**config.mk**
```make
export PLATFORM = asap7
export DESIGN_NAME = ifu
export DESIGN_NICKNAME = d
export VERILOG_FILES = /design/src/rtl/ecu_pkg.sv /design/src/rtl/ifu_pc.sv /design/src/rtl/ifu.sv
export SDC_FILE = /design/constraint.sdc
export NUM_CORES = 1
export LEC_CHECK = 0
export ABC_CLOCK_PERIOD_IN_PS = 459
export BUFFER_PORTS_ARGS = -buffer_cell BUFx2_ASAP7_75t_R
export CAP_MARGIN = 25
export CORE_UTILIZATION = 35
export CORNER = BC
export CTS_BUF_LIST = BUFx2_ASAP7_75t_R
export CTS_CLUSTER_DIAMETER = 40
export CTS_CLUSTER_SIZE = 40
export DETAILED_ROUTE_END_ITERATION = 10
export PLACE_DENSITY_LB_ADDON = 0.05
export SLEW_MARGIN = 30
export SYNTH_ARGS = -nofsm -noshare
export SYNTH_HDL_FRONTEND = slang
export SYNTH_SLANG_ARGS = --single-unit
```
**constraint.sdc**
```tcl
# times in ps, capacitances in fF
create_clock -name clk -period 459 [get_ports clk]
set_input_delay 0 -clock clk [delete_from_list [all_inputs] [get_ports clk]]
set_output_delay 0 -clock clk [all_outputs]
set_load 10 [all_outputs]
```
**src/rtl/ecu_pkg.sv**
```systemverilog
// Shared ECU definitions: fetch FSM states and fetch-unit defaults.
package ecu_pkg;

    typedef enum logic [1:0] {
        FETCH_OP = 2'd0,
        FETCH_D  = 2'd1,
        EXEC     = 2'd2
    } ifu_state_e;

    localparam int unsigned RESET_PC_DEFAULT = 0;
    localparam int          CNT_W            = 2;

endpackage

```
**src/rtl/ifu_pc.sv**
```systemverilog
// Program counter for the fetch unit: increments per fetched byte, loads on redirect, wraps mod 2^AW.
module ifu_pc
    import ecu_pkg::*;
#(
    parameter int          AW       = 16,
    parameter int unsigned RESET_PC = RESET_PC_DEFAULT
) (
    input  logic          clk,
    input  logic          rst,
    input  logic          inc,
    input  logic          load,
    input  logic [AW-1:0] target,
    output logic [AW-1:0] pc
);

    // NOTE: sequential state uses non-blocking assignments so every register samples pre-edge values.
    always_ff @(posedge clk or negedge rst) begin
        if (!rst) begin
            pc <= AW'(RESET_PC);
        end else if (load) begin
            pc <= target;
        end else if (inc) begin
            pc <= pc + AW'(1);
        end
    end

endmodule

```
**src/rtl/ifu.sv**
```systemverilog
// Instruction fetch unit: fetches opcode plus len operand bytes, then holds the bundle in EXEC until done.
module ifu
    import ecu_pkg::*;
#(
    parameter int          AW       = 16,
    parameter int unsigned RESET_PC = RESET_PC_DEFAULT
) (
    input  logic          clk,
    input  logic          rst,
    output logic [AW-1:0] mem_addr,
    output logic          mem_req,
    input  logic          mem_ack,
    input  logic [7:0]    mem_rdata,
    input  logic [1:0]    len,
    input  logic          done,
    input  logic          pc_load,
    input  logic [AW-1:0] pc_target,
    output logic [7:0]    insn,
    output logic [7:0]    d1,
    output logic [7:0]    d2,
    output logic [7:0]    d3,
    output logic [2:0]    is,
    output logic          exec,
    output logic [AW-1:0] insn_pc
);

    ifu_state_e       state, state_nx;
    logic [CNT_W-1:0] cnt;
    logic [CNT_W-1:0] cnt_inc;
    logic [AW-1:0]    pc;
    logic             byte_done;

    assign cnt_inc   = cnt + 1'b1;
    assign byte_done = mem_req && mem_ack;
    assign mem_addr  = pc;
    assign exec      = (state == EXEC);

    ifu_pc #(
        .AW       (AW),
        .RESET_PC (RESET_PC)
    ) u_pc (
        .clk    (clk),
        .rst    (rst),
        .inc    (byte_done),
        .load   (exec && pc_load),
        .target (pc_target),
        .pc     (pc)
    );

    // NOTE: every combinational output gets a default first so no path leaves it unassigned (no latches).
    always_comb begin
        state_nx = state;
        mem_req  = 1'b0;
        case (state)
            FETCH_OP: begin
                mem_req = 1'b1;
                if (mem_ack) state_nx = FETCH_D;
            end
            FETCH_D: begin
                if (len == '0) begin
                    state_nx = EXEC;
                end else begin
                    mem_req = 1'b1;
                    if (mem_ack && cnt_inc == len) state_nx = EXEC;
                end
            end
            EXEC: begin
                if (done) state_nx = FETCH_OP;
            end
            default: state_nx = FETCH_OP;
        endcase
        // Requests are abandoned for as long as reset is held.
        if (!rst) mem_req = 1'b0;
    end

    always_ff @(posedge clk or negedge rst) begin
        if (!rst) begin
            state   <= FETCH_OP;
            cnt     <= '0;
            insn    <= '0;
            d1      <= '0;
            d2      <= '0;
            d3      <= '0;
            is      <= '0;
            insn_pc <= '0;
        end else begin
            state <= state_nx;
            case (state)
                FETCH_OP: begin
                    if (mem_ack) begin
                        insn    <= mem_rdata;
                        d1      <= '0;
                        d2      <= '0;
                        d3      <= '0;
                        insn_pc <= pc;
                        cnt     <= '0;
                    end
                end
                FETCH_D: begin
                    if (len != '0 && mem_ack) begin
                        case (cnt)
                            2'd0:    d1 <= mem_rdata;
                            2'd1:    d2 <= mem_rdata;
                            default: d3 <= mem_rdata;
                        endcase
                        cnt <= cnt_inc;
                    end
                end
                EXEC: begin
                    if (done) begin
                        is <= '0;
                    end else if (is != 3'd7) begin
                        is <= is + 3'd1;
                    end
                end
                default: ;
            endcase
        end
    end

endmodule

```
==> results.yml, run 1 <==
drt:
  first_iter_violations: 123
  dr.pass1.iters: 4
  top_layer: "M5"
  ant_nets: 0
  drc: 0
  wl_m2_um: 541
  avgRoutedWirePerCell_um: 1.73
  dr_wl_m4_um: 99
  num_vias: 4444
  routed_via_density: 5.98
  wl_um: 1290
  m3RoutedLength_um: 585
synthesis:
  synth_top_area_frac: 0.490
  ys_types: 37
  yosys.area_share.adder: 0
  async_reset_ff_frac: 1.00
  synth_commonest_cells: "INVx1 (80), DFFASRHQNx1 (71), OR3x1 (33)"
  postSynthCellCount: 385
  synth_area_um2: 54.9
  ys_seq_elements: 71
  synthXorXnorAreaFrac: 0.0117
  ys.flop_type: "DFFASRHQNx1"
  synth_compound_area_frac: 0.198
  synth-simple-area-share: 0.204
  synth_area_per_cell_um2: 0.143
  synth_comb_area_leader: "simple AND/OR/NAND/NOR gates"
  yosysSeqAreaShare: 0.490
  yosysMostFrequentCell: "INVx1"
  synth.area.top_cells: "DFFASRHQNx1 (49%), INVx1 (6.4%), OAI21x1 (6.2%), OR3x1 (5.3%), OA21x2 (3.7%)"
  yosys.area.top_type: "DFFASRHQNx1"
  yosysWarnings: 1
power:
  peakVddDrop_v: 0.00284
  p_per_area_nw_per_um2: 20500
  p_comb_frac: 0.608
  p_leak_uw: 0.0342
  p_sw_frac: 0.525
  cell_internal_pwr_uw: 725
  clkPwrFrac: 0.076
  switchingPower_uw: 801
  seq_power_share: 0.316
critical_path:
  r2r_slack_ps: 175
  crit_required_ps: 492
  crit_arrival_ps: 317
  worstPathMaxFanout: 29
  startpoint_type: "flop"
  r2r_end: "d3[6]"
  end_kind: "flop"
  r2r_start: "state[0]"
  rr_worst_depth: 4
  criticalPathCategory: "flop to flop"
cts:
  cts_buffers: 9
  cts_tree: "built"
  cts-resized-gates: 0
  holdBufCountCts: 92
  post-cts-setup-buffer-count: 0
  clock_sinks: 71
  cts_max_path_buffers: 2
  clk_latency_ps: 46
  clk_pin_slew_ps: 25
  cts_max_level: 3
  root_buffer: "BUFx2"
placed_design:
  pre_cts_slack_ps: 179
  portBuffers: 99
  dp_hpwl_um: 928
  place.gp.congestion: 0.532
die:
  dieHeight_um: 14.5
  die_area_um2: 211
  pin_count: 100
  start_util: 0.354
  die_w_um: 14.5
  num_rows: 46
  core_area_um2: 155
flow_run:
  max-cap-violations: 0
sta:
  hold_violations: 0
  maxSlewViolCount: 0
  skew_ps: 3.76
  finalSetupTns_ps: 0
  fin_crit_ps: 284
  worst_slack_ps: 175
  post-route-period-util: 0.619
  finalSetupViolCount: 0
  tightest_slew_ps: 167
  rsz0062_at_grt: "no"
  clock.fmax_ghz: 3.52
  maxSlewHeadroom: 0.477
finish:
  utilization: 0.482
  nets: 678
  area_delta_synth_final_pct: 35.9
  diodes: 0
  layout-drive-gt1-share: 0.425
grt:
  grt_pass1_vias: 4181
  grt_max_degree: 65
  grt_pass1_wl_um: 2040
  grt-ovfl-total: 0
  track_usage: 0.0761
worst_hold_path:
  min_to: "insn[5]"
  hold_class: "input port to flop"
  min_from: "mem_rdata[5]"
  hold_depth: 5
outcome:
  outcome: "complete, no violations"
[kinds of logic (layout without fill, tap and decap cells)]
logic type | count (synthesis) | in the layout
other | 1 | 71
flip-flops | 71 | 71
AO/OA/AOI/OAI | 90 | 90
buffers and inverters | 100 | 296
XOR/XNOR | 4 | 4
AND/OR/NAND/NOR | 119 | 119
[critical path, cell delays in order, from the launching register on]
cell and delay [ps]:
DFFASRHQNx1 79, OR3x2 44, NAND2x1 72, AOI21x1 53, OAI21x1 17
[layout make-up]
type                            instances  area, µm²
Fill cell                             915       80.3
Sequential cell                        71       26.9
Multi-Input combinational cell        213       22.7
Timing Repair Buffer                  199       14.5
Inverter                               82       3.62
Tie cell                               71       3.11
Tap cell                               92       2.68
Clock buffer                           13      0.948
Clock inverter                          2      0.117
[worst max-delay path by stage]
stage | endpoint | slack (ps) | start
global placement | d3[7] | 183 | state[0]
floorplan | u_pc.pc[1] | 277 | state[1]
CTS | d3[6] | 176 | state[0]
detailed placement | d3[6] | 179 | state[0]
finish | d3[6] | 175 | state[0]
global route | d3[0] | 165 | state[0]
[layout by cell type, fill, tap and decap left out, drive strengths merged, types with 6 or more instances in the layout]
cell type	synthesis	routed
OR4	14	14
NAND2	22	22
INV	82	84
OR3	34	34
AND2	15	15
DFFASRHQN	71	71
BUF	18	212
OAI21	29	29
AO31	6	6
NOR2	16	16
OA211	7	7
OA21	20	20
AO21	14	14
AND3	6	6
TIEHI	1	71
[sequential cells by signal, summed over array words and instances (netlist names)]
register and cells:
insn_pc 16, d2 8, is 3, u_pc.pc 16, cnt 2, insn 8
d3 8, state 2, d1 8
[per-stage QoR]
stage / hold slack, ps / std cells / power, µW / area (µm²)
2_1_floorplan: -16.9 / 455 / 1220 / 58.0
3_3_place_gp: 4.55 / 630 / 1370 / 66.4
3_5_place_dp: 4.45 / 630 / 1370 / 66.4
4_1_cts: 0.0325 / 737 / 1530 / 74.2
5_1_grt: 0.576 / 743 / 1580 / 74.6
6_report: 2.98 / 743 / 1530 / 74.6
[metal layers]
metal  track usage  vias up
M7               0        -
M6               0        0
M5          0.0309        0
M4          0.0227       62
M3           0.142      242
M2           0.179     2424
M1               -     1716
[power groups by stage]
stage          clock network [µW]  logic [µW]  registers [µW]
2_1_floorplan                   0         758             460
4_1_cts                       119         931             483
3_3_place_gp                    0         879             490
5_1_grt                       127         961             492
6_report                      116         928             482
3_5_place_dp                    0         881             491
Note: power is estimated with default switching activity, not from simulation.
==> run 2, diff against run 1 <==
ABC_CLOCK_PERIOD_IN_PS = 250   (was 459)
clock period = 250 ps   (was 459 ps; I/O delays follow)
==> results.yml, run 2 (synthesis results as in run 1) <==
die:
  dieHeight_um: 14.5
  num_rows: 46
  die_w_um: 14.5
  pin_count: 100
  start_util: 0.354
  core_area_um2: 155
  die_area_um2: 211
sta:
  tightest_slew_ps: 95.8
  maxSlewHeadroom: 0.701
  maxSlewViolCount: 0
  hold_violations: 0
  worst_slack_ps: 31.9
  fin_crit_ps: 218
  finalSetupTns_ps: 0
  post-route-period-util: 0.873
  clock.fmax_ghz: 4.58
  finalSetupViolCount: 0
  rsz0062_at_grt: "no"
  skew_ps: 3.90
critical_path:
  r2r_slack_ps: 32
  crit_required_ps: 285
  slowest_delay_ps: 59
  criticalPathCategory: "flop to flop"
  startpoint_type: "flop"
  crit_chain: "BUFx3 -> OR3x1 -> BUFx6f -> AND2x2 -> AOI221x1 -> BUFx2"
  critPathSlowestCell: "DFFASRHQNx1"
  worstPathMaxFanout: 11
  end_kind: "flop"
  crit_arrival_ps: 253
flow_run:
  max-cap-violations: 0
finish:
  area_delta_synth_final_pct: 37.3
  fillers: 920
  reg.largest.list: "insn_pc x16, u_pc.pc x16"
  final_cell_mix: "BUFx2 (212), INVx1 (80), DFFASRHQNx1 (71), TIEHIx1 (71), OR3x1 (33)"
  mostFrequentLayoutCell: "BUFx2"
  layout-drive-gt1-share: 0.432
  diodes: 0
  nets: 687
drt:
  routed_via_density: 5.97
  num_vias: 4486
  drc: 0
  first_iter_violations: 55
  dr.pass1.iters: 4
  wl_um: 1290
  avgRoutedWirePerCell_um: 1.72
  ant_nets: 0
cts:
  post-cts-setup-buffer-count: 0
  cts_max_level: 3
  cts_max_path_buffers: 2
  clk_pin_slew_ps: 25
  clk_latency_ps: 47
  cts_buffers: 9
  cts_tree: "built"
  root_buffer: "BUFx2"
  holdBufCountCts: 101
  clock_sinks: 71
  cts-resized-gates: 0
grt:
  use_m3: 0.139
  grt_max_degree: 49
  grt-busiest-layer: "M2"
  track_usage: 0.0771
  m2_usage: 0.185
  grt_pass1_wl_um: 2070
  globalRoutem4Util: 0.0250
  grt_pass1_vias: 4265
  grt-ovfl-total: 0
power:
  p_per_area_nw_per_um2: 37300
  peakVddDrop_v: 0.00504
  p_leak_uw: 0.0350
placed_design:
  dp_hpwl_um: 939
  pre_cts_slack_ps: 49.2
  portBuffers: 99
  place.gp.congestion: 0.517
worst_hold_path:
  hold_class: "input port to flop"
outcome:
  outcome: "complete, no violations"
==> run 2: changes by cell type in the layout (fill, tap and decap cells not counted), sizes merged <==
cell | previous run | this run
BUF | 212 | 219
INV | 84 | 85
==> run 2: cell type report <==
type,instances,area [µm²],share of cell area
well taps,92,2.68,0.0356
repair buffers,208,15.4,0.204
flip-flops and latches,71,26.9,0.357
tie cells,71,3.11,0.0412
clock inverters,3,0.175,0.00232
clock buffers,11,0.802,0.0106
inverters,82,3.62,0.0480
multi-input cells,213,22.7,0.301
==> run 2: power by group <==
| part | internal, µW | switching, µW |
|---|---|---|
| registers | 679 | 188 |
| clock network | 61.9 | 147 |
| logic | 594 | 1140 |
| total | 1330 | 1480 |
==> run 2: worst paths after layout <==
kind	startpoint	cells past startpoint	to
min in group asynchronous	rst	5	insn[0]
hold reg to reg	d2[6]	1	d2[6]
setup / recovery	state[1]	6	u_pc.pc[7]
setup reg to reg	state[1]	6	u_pc.pc[7]
hold / removal	done	6	is[1]
max in group asynchronous	rst	5	d3[2]
==> run 2: per-stage QoR <==
stage	utilization	power, µW	area, µm²	hold slack [ps]	cells
final	0.487	2810	75.4	4.85	751
after global routing	0.487	2910	75.4	0.0218	751
after CTS	0.486	2830	75.3	0.586	750
after floorplan	-	2240	58.0	-16.9	455
after global placement	0.432	2530	67.0	9.49	635
after detailed placement	0.432	2530	67.0	8.89	635
==> run 2: per-layer routing <==
metal | vias to the layer above | wire [µm]
M1 | 1733 | -
M2 | 2465 | 561
M3 | 224 | 584
M4 | 64 | 89
M5 | 0 | 56
M6 | 0 | 0
M7 | - | 0
==> run 2: worst max-delay path: cells and delay by family, from the launching register on <==
| family | cells | cell delay [ps] |
|---|---|---|
| buffers and inverters | 3 | 69 |
| AND/OR/NAND/NOR | 2 | 64 |
| AO/OA/AOI/OAI | 1 | 10 |
| flip-flops | 1 | 59 |
